<file path="src/rtl/msg_frame_scheduler.sv">
`default_nettype none
// ============================================================================
// Module   : msg_frame_scheduler
// Purpose  : Multi-channel message framer. Each timing pulse starts a round
//            that visits every sensor channel in order. A channel with pending
//            data is drained from its byte FIFO and emitted upstream as a
//            128-bit header beat followed by MSB-first packed payload beats.
//            Empty channels are skipped, each channel is capped at MAX_BYTES
//            per round, upstream back-pressure stalls new reads, a channel
//            whose FIFO starves for TIMEOUT_CYC cycles is padded with zeros,
//            and start pulses that arrive mid-round are counted as overruns.
// Revision : 1.0 - initial release
// ----------------------------------------------------------------------------
// Optional build macro:
//   MSG_SCHED_CHECKSUM_EN - append a trailer beat after each channel's payload
//                           carrying the 16-bit sum of its payload bytes in
//                           [127:112].
// ----------------------------------------------------------------------------
// Ports:
//   sys_clk_i            system clock
//   rst_n_i              asynchronous active-low reset
//   timing_start_pulse_i one-cycle round trigger
//   msg_id_i             source id placed in every header
//   ch_id_i              per-channel {des_id, data_type, data_channel}
//   rd_en_o              one-hot FIFO read enables
//   din_i                FIFO read data (1-cycle read latency)
//   data_count_i         FIFO occupancy per channel
//   empty_i              FIFO empty flags
//   us_wr_en_o           upstream write strobe
//   us_wr_dout_o         upstream write data
//   us_prog_full_i       upstream back-pressure
//   busy_o               round in progress
//   frame_cnt_o          completed-round counter
//   overrun_cnt_o        start pulses dropped while busy (saturating)
//   timeout_err_o        sticky starvation flag
// ============================================================================
module msg_frame_scheduler #(
  parameter int          CH_NUM      = 25,
  parameter int          CNT_W       = 16,
  parameter int          MAX_BYTES   = 4096,
  parameter int          TIMEOUT_CYC = 1024,
  parameter logic [31:0] HEADER_WORD = 32'hFDF7_EB90,
  parameter logic [3:0]  FRAME_TYPE  = 4'h1
) (
  input  logic                      sys_clk_i,
  input  logic                      rst_n_i,
  input  logic                      timing_start_pulse_i,
  input  logic [7:0]                msg_id_i,
  input  logic [CH_NUM*24-1:0]      ch_id_i,
  output logic [CH_NUM-1:0]         rd_en_o,
  input  logic [CH_NUM*8-1:0]       din_i,
  input  logic [CH_NUM*CNT_W-1:0]   data_count_i,
  input  logic [CH_NUM-1:0]         empty_i,
  output logic                      us_wr_en_o,
  output logic [127:0]              us_wr_dout_o,
  input  logic                      us_prog_full_i,
  output logic                      busy_o,
  output logic [15:0]               frame_cnt_o,
  output logic [15:0]               overrun_cnt_o,
  output logic                      timeout_err_o
);

  // Starvation counter only has to reach TIMEOUT_CYC-1.
  localparam int              TO_W    = (TIMEOUT_CYC > 1) ? $clog2(TIMEOUT_CYC) : 1;
  localparam logic [TO_W-1:0] TO_LAST = TO_W'(TIMEOUT_CYC - 1);
  localparam logic [15:0]     MAX_LEN = 16'(MAX_BYTES);
  localparam logic [7:0]      LAST_CH = 8'(CH_NUM - 1);

  typedef enum logic [2:0] {
    ST_IDLE,
    ST_SCAN,
    ST_HEADER,
    ST_READ,
    ST_NEXT
`ifdef MSG_SCHED_CHECKSUM_EN
    ,
    ST_TRAIL
`endif
  } state_t;

  state_t                    state_q, state_d;
  logic [7:0]                ch_q, ch_d;
  logic [CH_NUM*CNT_W-1:0]   snap_q;
  logic [15:0]               len_q, len_d;
  logic [15:0]               issued_q, issued_d;   // reads + pads issued
  logic [15:0]               recv_q, recv_d;       // bytes packed so far
  logic                      pend_q, pend_d;       // a byte lands this cycle
  logic                      pad_q, pad_d;         // ...and it is a pad byte
  logic [127:0]              pack_q, pack_d;
  logic [3:0]                pidx_q, pidx_d;
  logic                      wr_en_q, wr_en_d;
  logic [127:0]              wr_dout_q, wr_dout_d;
  logic [TO_W-1:0]           starve_q, starve_d;
  logic                      tmo_q, tmo_d;         // current channel timed out
  logic                      terr_q, terr_d;
  logic [15:0]               fcnt_q, fcnt_d;
  logic [15:0]               ocnt_q, ocnt_d;
`ifdef MSG_SCHED_CHECKSUM_EN
  logic [15:0]               cks_q, cks_d;
`endif

  // Per-channel selects for the channel currently being served.
  logic [CNT_W-1:0]          w_snap_sel;
  logic                      w_empty_sel;
  logic [7:0]                w_din_sel;
  logic [23:0]               w_chid_sel;

  always_comb begin
    w_snap_sel  = '0;
    w_empty_sel = 1'b0;
    w_din_sel   = '0;
    w_chid_sel  = '0;
    for (int k = 0; k < CH_NUM; k++) begin
      if (ch_q == 8'(k)) begin
        w_snap_sel  = snap_q[k*CNT_W +: CNT_W];
        w_empty_sel = empty_i[k];
        w_din_sel   = din_i[k*8 +: 8];
        w_chid_sel  = ch_id_i[k*24 +: 24];
      end
    end
  end

  logic [31:0] w_snap_ext;
  logic [15:0] w_len;
  assign w_snap_ext = 32'(w_snap_sel);
  assign w_len      = (w_snap_ext > 32'(MAX_BYTES)) ? MAX_LEN : w_snap_ext[15:0];

  // Issue decision: pads replace reads once the channel has timed out, and
  // both are stalled by back-pressure. Starvation counts only cycles where
  // the empty flag is the sole reason for withholding a read.
  logic w_can, w_rd, w_pad, w_starve;
  assign w_can    = (state_q == ST_READ) && !us_prog_full_i && (issued_q < len_q);
  assign w_rd     = w_can && !tmo_q && !w_empty_sel;
  assign w_pad    = w_can && tmo_q;
  assign w_starve = w_can && !tmo_q && w_empty_sel;

  always_comb begin
    rd_en_o = '0;
    for (int k = 0; k < CH_NUM; k++) begin
      if (w_rd && (ch_q == 8'(k))) rd_en_o[k] = 1'b1;
    end
  end

  // Byte landing this cycle, inserted at byte slot pidx_q counted from MSB.
  logic [7:0]   w_byte;
  logic [15:0]  w_recv_nx;
  logic         w_last;
  logic [127:0] w_packed;
  assign w_byte    = pad_q ? 8'h00 : w_din_sel;
  assign w_recv_nx = recv_q + 16'd1;
  assign w_last    = (w_recv_nx == len_q);
  assign w_packed  = pack_q | ({w_byte, 120'd0} >> {pidx_q, 3'b000});

  always_comb begin
    state_d   = state_q;
    ch_d      = ch_q;
    len_d     = len_q;
    issued_d  = issued_q;
    recv_d    = recv_q;
    pend_d    = 1'b0;
    pad_d     = 1'b0;
    pack_d    = pack_q;
    pidx_d    = pidx_q;
    wr_en_d   = 1'b0;
    wr_dout_d = wr_dout_q;
    starve_d  = starve_q;
    tmo_d     = tmo_q;
    terr_d    = terr_q;
    fcnt_d    = fcnt_q;
    ocnt_d    = ocnt_q;
`ifdef MSG_SCHED_CHECKSUM_EN
    cks_d     = cks_q;
`endif

    if (timing_start_pulse_i && (state_q != ST_IDLE) && (ocnt_q != 16'hFFFF)) begin
      ocnt_d = ocnt_q + 16'd1;
    end

    case (state_q)
      ST_IDLE: begin
        if (timing_start_pulse_i) begin
          state_d = ST_SCAN;
          ch_d    = 8'd0;
        end
      end

      ST_SCAN: begin
        len_d    = w_len;
        issued_d = 16'd0;
        recv_d   = 16'd0;
        pack_d   = '0;
        pidx_d   = 4'd0;
        starve_d = '0;
        tmo_d    = 1'b0;
`ifdef MSG_SCHED_CHECKSUM_EN
        cks_d    = 16'd0;
`endif
        state_d  = (w_len == 16'd0) ? ST_NEXT : ST_HEADER;
      end

      ST_HEADER: begin
        if (!us_prog_full_i) begin
          wr_en_d   = 1'b1;
          wr_dout_d = {HEADER_WORD, FRAME_TYPE, 4'h0, fcnt_q, msg_id_i,
                       w_chid_sel, ch_q, len_q, 16'h0000};
          state_d   = ST_READ;
        end
      end

      ST_READ: begin
        if (w_rd || w_pad) begin
          issued_d = issued_q + 16'd1;
          pend_d   = 1'b1;
          pad_d    = w_pad;
        end

        if (w_starve) begin
          if (starve_q == TO_LAST) begin
            tmo_d    = 1'b1;
            terr_d   = 1'b1;
            starve_d = '0;
          end else begin
            starve_d = starve_q + 1'b1;
          end
        end else begin
          starve_d = '0;
        end

        // The in-flight byte is always captured, even under back-pressure.
        if (pend_q) begin
          recv_d = w_recv_nx;
`ifdef MSG_SCHED_CHECKSUM_EN
          cks_d  = cks_q + {8'h00, w_byte};
`endif
          if ((pidx_q == 4'd15) || w_last) begin
            wr_en_d   = 1'b1;
            wr_dout_d = w_packed;
            pack_d    = '0;
            pidx_d    = 4'd0;
          end else begin
            pack_d = w_packed;
            pidx_d = pidx_q + 4'd1;
          end
          if (w_last) begin
`ifdef MSG_SCHED_CHECKSUM_EN
            state_d = ST_TRAIL;
`else
            state_d = ST_NEXT;
`endif
          end
        end
      end

`ifdef MSG_SCHED_CHECKSUM_EN
      ST_TRAIL: begin
        if (!us_prog_full_i) begin
          wr_en_d   = 1'b1;
          wr_dout_d = {cks_q, 112'd0};
          state_d   = ST_NEXT;
        end
      end
`endif

      ST_NEXT: begin
        if (ch_q == LAST_CH) begin
          fcnt_d  = fcnt_q + 16'd1;
          state_d = ST_IDLE;
        end else begin
          ch_d    = ch_q + 8'd1;
          state_d = ST_SCAN;
        end
      end

      default: state_d = ST_IDLE;
    endcase
  end

  always_ff @(posedge sys_clk_i or negedge rst_n_i) begin
    if (!rst_n_i) begin
      state_q   <= ST_IDLE;
      ch_q      <= 8'd0;
      snap_q    <= '0;
      len_q     <= 16'd0;
      issued_q  <= 16'd0;
      recv_q    <= 16'd0;
      pend_q    <= 1'b0;
      pad_q     <= 1'b0;
      pack_q    <= '0;
      pidx_q    <= 4'd0;
      wr_en_q   <= 1'b0;
      wr_dout_q <= '0;
      starve_q  <= '0;
      tmo_q     <= 1'b0;
      terr_q    <= 1'b0;
      fcnt_q    <= 16'd0;
      ocnt_q    <= 16'd0;
`ifdef MSG_SCHED_CHECKSUM_EN
      cks_q     <= 16'd0;
`endif
    end else begin
      if ((state_q == ST_IDLE) && timing_start_pulse_i) begin
        snap_q <= data_count_i;
      end
      state_q   <= state_d;
      ch_q      <= ch_d;
      len_q     <= len_d;
      issued_q  <= issued_d;
      recv_q    <= recv_d;
      pend_q    <= pend_d;
      pad_q     <= pad_d;
      pack_q    <= pack_d;
      pidx_q    <= pidx_d;
      wr_en_q   <= wr_en_d;
      wr_dout_q <= wr_dout_d;
      starve_q  <= starve_d;
      tmo_q     <= tmo_d;
      terr_q    <= terr_d;
      fcnt_q    <= fcnt_d;
      ocnt_q    <= ocnt_d;
`ifdef MSG_SCHED_CHECKSUM_EN
      cks_q     <= cks_d;
`endif
    end
  end

  assign us_wr_en_o    = wr_en_q;
  assign us_wr_dout_o  = wr_dout_q;
  assign busy_o        = (state_q != ST_IDLE);
  assign frame_cnt_o   = fcnt_q;
  assign overrun_cnt_o = ocnt_q;
  assign timeout_err_o = terr_q;

endmodule
`default_nettype wire

</file>
<file path="config.mk">
export PLATFORM = ihp-sg13g2
export DESIGN_NAME = msg_frame_scheduler
export DESIGN_NICKNAME = d
export VERILOG_FILES = /design/src/rtl/msg_frame_scheduler.sv
export SDC_FILE = /design/constraint.sdc
export NUM_CORES = 2
export LEC_CHECK = 0
export BUFFER_PORTS_ARGS = -buffer_cell sg13g2_buf_2
export CORE_ASPECT_RATIO = 2
export CORE_MARGIN = 20
export CORE_UTILIZATION = 45
export DETAILED_ROUTE_END_ITERATION = 10
export GPL_ROUTABILITY_DRIVEN = 0
export PLACE_DENSITY_LB_ADDON = 0.2
export SYNTH_ARGS = -nofsm -noshare
export SYNTH_HDL_FRONTEND = slang
export SYNTH_SLANG_ARGS = --single-unit
</file>
<file path="constraint.sdc">
create_clock -name sys_clk_i -period 2.9 [get_ports sys_clk_i]
set_clock_uncertainty 0.15 [all_clocks]
set_input_delay 0 -clock sys_clk_i [delete_from_list [all_inputs] [get_ports sys_clk_i]]
set_output_delay 0 -clock sys_clk_i [all_outputs]
set_load 0.05 [all_outputs]
</file>
Yosys cells after proc, flatten, opt, wreduce, memory -nomap -nowiden
Index checks and enable logic that the tools add are counted.
{"block": "word_totals", "ff_bits": 766, "inputBits": 1237, "output_inout_bits": 188, "elab_cells": 288}
{"block": "op_classes", "shift": 1, "add_sub_neg": 7, "n_bitwise": 1, "mux": 165, "eq_ne": 41, "magnitude_cmp": 2, "n_reduce_logical": 54}
{"op": "128-bit two-way mux", "count": 5}
{"op": "24-bit two-way mux", "count": 25}
{"op": "128-bit one-hot mux with 2 select lines", "count": 2}
{"op": "16-bit two-way mux", "count": 28}
{"op": "8-bit two-way mux", "count": 28}
{"op": "128-bit OR", "count": 1}
{"op": "128-bit by 7-bit >> shifter with 128-bit output", "count": 1}
{"op": "8-bit by 5-bit == test with 1-bit output, second input constant", "count": 9}
{"op": "16-bit by 1-bit adder with 16-bit output, second input constant", "count": 4}
{"op": "8-bit by 4-bit == test with 1-bit output, second input constant", "count": 8}
{"op": "16-bit one-hot mux with 2 select lines", "count": 2}
{"op": "1-bit two-way mux", "count": 60}
{"op": "1-bit logical AND", "count": 34}
{"op": "8-bit by 3-bit == test with 1-bit output, second input constant", "count": 4}
{"op": "10-bit two-way mux", "count": 2}
{"op": "10-bit one-hot mux with 2 select lines", "count": 1}
{"op": "16-bit == test", "count": 1}
{"op": "8-bit by 2-bit == test with 1-bit output, second input constant", "count": 2}
{"op": "16-bit by 13-bit greater-than comparator with 1-bit output, second input constant", "count": 1}
{"op": "16-bit logical NOT", "count": 1}
{"op": "16-bit < comparator", "count": 1}
{"op": "16-bit inequality test, second input constant", "count": 1}
{"op": "8-bit one-hot mux with 2 select lines", "count": 1}
{"op": "3-bit two-way mux", "count": 5}
{"op": "other kinds (24)", "count": 44}

Longest topological paths before layout
{"block": "logic_depth", "depth_word": 32, "mapped_depth": 16, "mapped_depth_nobuf": 8}

Worst setup path after synthesis
OpenSTA, ideal clock, no wires.
{"block": "synth_timing", "path_kind": "register to output", "start": "register ch_q[2]", "end": "output rd_en_o[10]", "path_buffers": 6, "path_slack_ns": 0.873, "required_time_ns": 2.750, "stages_incl_launch_ff": 14, "arrival_ns": 1.877, "path_cell_list": "dfrbpq_1 buf_8 buf_16 buf_16 nor2b_1 buf_1 a22oi_1 or2_1 nand4_1 a221oi_1 buf_1 nand3b_1 buf_1 nor4_1"}
{"block": "synth_via", "elab_chain_cells": 30, "word_cells_on_any_way": 54, "cone_classes": "eq/ne: 24; mux: 26; reduce/logical: 4"}
{"element": "start, declared", "line_no": "82", "source": "logic [7:0] ch_q, ch_d;"}
{"element": "start signal, assigned", "line_no": "305", "source": "ch_q <= ch_d;"}
{"element": "8-bit logical NOT", "line_no": "114", "source": "if (ch_q == 8'(k)) begin"}
{"element": "1-bit two-way mux (25 in a row)", "line_no": "114"}
{"element": "1-bit logical NOT", "line_no": "133", "source": "assign w_rd = w_can && !tmo_q && !w_empty_sel;"}
{"element": "1-bit logical AND", "line_no": "133"}
{"element": "1-bit logical AND *", "line_no": "140", "source": "if (w_rd && (ch_q == 8'(k))) rd_en_o[k] = 1'b1;"}
{"element": "1-bit two-way mux *", "line_no": "140"}
{"element": "end, declared", "line_no": "50", "source": "output logic [CH_NUM-1:0] rd_en_o,"}
Mark *: on every way between the ends. The rest lies on a longest branch, timed or not.

Worst setup path after layout
{"block": "layout_timing", "start": "register ch_q[1]", "end": "register wr_dout_q[33], in the netlist us_wr_dout_o[33]"}
{"block": "layout_via", "elab_chain_cells": 32, "word_cells_on_any_way": 57, "cone_classes": "eq/ne: 24; shift: 1; mux: 30; bitwise: 1; reduce/logical: 1"}
{"element": "8-bit logical NOT", "line_no": "114"}
{"element": "8-bit two-way mux (25 in a row)", "line_no": "114"}
{"element": "8-bit two-way mux", "line_no": "149", "source": "assign w_byte = pad_q ? 8'h00 : w_din_sel;"}
{"element": "128-bit by 7-bit >> shifter with 128-bit output", "line_no": "152", "source": "assign w_packed = pack_q | ({w_byte, 120'd0} >> {pidx_q, 3'b000});"}
{"element": "128-bit OR", "line_no": "152"}
{"element": "128-bit two-way mux", "line_no": "235", "source": "if ((pidx_q == 4'd15) || w_last) begin"}
{"element": "128-bit two-way mux", "line_no": "230", "source": "if (pend_q) begin"}
{"element": "128-bit one-hot mux with 2 select lines *", "line_no": "179", "source": "case (state_q)"}
{"element": "end signal, assigned", "line_no": "314", "source": "wr_dout_q <= wr_dout_d;"}
{"element": "end, declared", "line_no": "92", "source": "logic [127:0] wr_dout_q, wr_dout_d;"}
Mark *: on every way between the ends. The rest lies on a longest branch, timed or not. The select of a mux whose other input is x is not followed.
A chain may end at the register's enable or synchronous reset.

==> impl_metrics.yaml <==
grt:
  antenna_found_initial: 25
  grt_overflow: 0
  grt_max_degree: 17
  first_global_vias: 52000
  grt_use_total_pct: 25.2
  grt_pass1_wl_um: 547000
timing:
  setup_violations: 15
  slew_viol_final: 0
  drv_fanout: 1
  min_period_over_period_pct: 101
  rsz0062_at_grt: "true"
  fin_crit_ns: 2.94
  fin_ws_ns: -0.0389
  final_hold_viol_count: 0
  fin_setup_tns_ns: -0.232
  fmax_mhz: 340
  tightest_slew_ns: 0.849
  maxSlewHeadroom_pct: 66.1
floorplan:
  initial_core_util_pct: 45.4
  num_rows: 154
  dieArea_um2: 209000
  die_x_um: 333
  n_tap_cell: 0
  fp.coreArea_um2: 170000
  die_h_um: 626
  pin_count: 1425
clocking:
  cts_buffer_depth: 3
  cts_max_level: 4
  cts_tree: "built"
  cts_made_buffers: 113
  clock_sinks: 763
  path_clk_slew_ns: 0.03
  cts_root_buffer: "buf_16"
  clk_latency_ns: 0.38
synthesis:
  synth_top_area_share_pct: 48.4
  yosysTopAreaCell: "dfrbpq_1"
  synth.area.top_cells: "dfrbpq_1 (48%), mux2_1 (12%), a22oi_1 (4.9%)"
  synth.most_common_cell: "dfrbpq_1"
  synth-seq-cells: 763
  syn_nets: 5493
  synth_warnings: 1
  ys_top_cells_by_count: "dfrbpq_1 (763), mux2_1 (528), a22oi_1 (348), nor2_1 (299), a21oi_1 (276)"
  synth_xor_area_share_pct: 0.901
  synth_cell_types: 39
  synth_mux_area_share_pct: 13.0
  netlist_area_um2: 77300
  synth_top_flop_cell: "dfrbpq_1"
  postSynthCellCount: 4256
  synth-seq-area-share_pct: 48.4
  synth_compound_area_share_pct: 14.1
  synth.avg_cell_area_um2: 18.2
  synth_comb_area_leader: "simple AND/OR/NAND/NOR gates"
  yosys.area_share.simple_pct: 15.5
detailed_routing:
  wl_metal3_um: 171000
  drt_pass1_iterations: 6
  drc: 0
  vias: 57600
  drt-wirelength-per-cell_um: 58.8
  antenna_left: 0
  initialDrtViolationCount: 8817
  metal4_length_um: 88400
  drt_wl_total_um: 429000
  route.layer.metal2.wl_um: 162000
  viasPerCell: 7.90
job:
  max_cap_violations: 0
power_and_ir_drop:
  power-per-cell-area_nw_per_um2: 422
  p_int_uw: 32500
  combPwrFrac_pct: 35.6
  ir_drop_v: 0.00870
  p_seq_share_pct: 45.6
  p_sw_share_pct: 33.9
  pwr-share-clk_pct: 18.7
  p_leak_uw: 4.64
  power_switching_uw: 16700
final_layout:
  drive_gt1_share_pct: 25.4
  nets: 8526
  syn2layout_area_growth_pct: 50.9
  seq_area_um2: 37400
  multi_input_area_um2: 33900
  layout.cells.non_filler: 7291
  fill_cells: 6929
placed_design:
  hpwl_um: 311000
  pre_cts_slack_ns: -0.414
  port_buffers: 1424
  placedCellCount: 5964
critical_path:
  start_kind: "register"
  path_max_fanout: 8
  arrival_ns: 3.04
  end_kind: "register"
  critPathKind: "register to register"
  required_ns: 3.00
worst_hold_path:
  min_path_type: "input pin to register"
run_status:
  status: "finished, violations left"
  violations: "fanout limit, setup timing"
-- layer usage --
| layer | track usage [%] | up-vias | share of wire [%] |
|---|---|---|---|
| Metal3 | 36.1 | 6995 | 40 |
| Metal5 | 0.837 | - | 1.8 |
| Metal1 | - | 22200 | - |
| Metal4 | 12.2 | 963 | 21 |
| Metal2 | 54.7 | 27400 | 38 |
-- final cells by class --
type,instances,share of cell area (%)
inverter,67,0.322
timing repair buffer,3430,34.1
clock buffer,114,4.43
sequential,763,32.0
multi-input combinational,2914,29.1
antenna,3,0.0140
-- metrics by stage --
step / cell area (µm²) / hold WS [ns] / util (%) / power, µW
after floorplan: 77300 / -0.0544 / - / 30400
after detailed placement: 90900 / 0.0248 / 53.3 / 36600
after global placement: 90900 / 0.0206 / 53.3 / 36400
after CTS: 116000 / 0.0000469 / 68.1 / 46800
final: 117000 / 0.0689 / 68.4 / 49300
after global routing: 117000 / 0.00428 / 68.4 / 49900
-- logic make-up after synthesis --
logic type,after synthesis
buf+inv,579
flops,763
compound gates,1023
simple gates,1302
xor+xnor,48
mux,541
-- power groups by stage --
stage / Clock (µW) / Combinational [µW] / Sequential [µW]
floorplan: 0 / 8410 / 22000
global placement: 0 / 14500 / 22000
detailed placement: 0 / 14600 / 22000
CTS: 8880 / 16000 / 21900
global route: 9420 / 18000 / 22600
finish: 9230 / 17500 / 22500
-- state kept, by name, summed over array words and instances (netlist names), 13 cells and up --
signal	cells
snap_q	400
pack_q	128
us_wr_dout_o	128
frame_cnt_o	16
issued_q	16
overrun_cnt_o	16
recv_q	16
len_q	13
-- layout by cell type, fill, tap and decap left out, types with 95 or more instances in the layout --
| cell | synthesis | final |
|---|---|---|
| o21ai_1 | 188 | 188 |
| buf_2 | 104 | 1543 |
| buf_16 | 4 | 119 |
| mux2_1 | 528 | 527 |
| dfrbpq_1 | 763 | 761 |
| dlygate4sd3_1 | 0 | 1183 |
| a221oi_1 | 112 | 112 |
| buf_1 | 239 | 604 |
| nor2_1 | 299 | 294 |
| a21oi_1 | 276 | 274 |
| a21o_1 | 96 | 95 |
| nor3_1 | 116 | 107 |
| nand2_1 | 237 | 234 |
| nand4_1 | 127 | 127 |
| a22oi_1 | 348 | 348 |
| nand3_1 | 117 | 117 |
-- critical path, stage by stage, from the launching register on --
cell,delay [ns]
dfrbpq_2,0.21
buf_1,0.15
nor2b_1,0.35
buf_2,0.25
buf_1,0.25
nand3_1,0.25
a21oi_1,0.21
nor3_1,0.09
buf_1,0.09
nand3_1,0.10
buf_8,0.12
buf_1,0.15
o21ai_1,0.10
a221oi_1,0.23
a21o_1,0.12
-- path summary, 6_finish.rpt --
| check | startpoint | end | slack, ns | cells past startpoint |
|---|---|---|---|---|
| setup / recovery | ch_q[1]$_DFFE_PN0P_ | us_wr_dout_o[33]$_DFFE_PN0P_ | -0.04 | 14 |
| hold / removal | ch_id_i[341] | us_wr_dout_o[45]$_DFFE_PN0P_ | 0.07 | 7 |
| setup reg to reg | ch_q[1]$_DFFE_PN0P_ | us_wr_dout_o[33]$_DFFE_PN0P_ | -0.04 | 14 |
| hold reg to reg | issued_q[13]$_DFFE_PN0P_ | issued_q[13]$_DFFE_PN0P_ | 0.13 | 1 |
| max in group asynchronous | rst_n_i | snap_q[60]$_DFFE_PN0P_ | 1.16 | 7 |
| min in group asynchronous | rst_n_i | snap_q[349]$_DFFE_PN0P_ | 0.38 | 3 |
-- what timing repair did --
item | in CTS | in global routing
setup endpoints to repair | 105 | 216
pin swaps | 8 | 25
gates resized for setup | 98 | 97
hold buffers | 1183 | 0
setup buffers | 13 | 14
hold endpoints to repair | 452 | 0
Power figures use the tool's default switching activity.
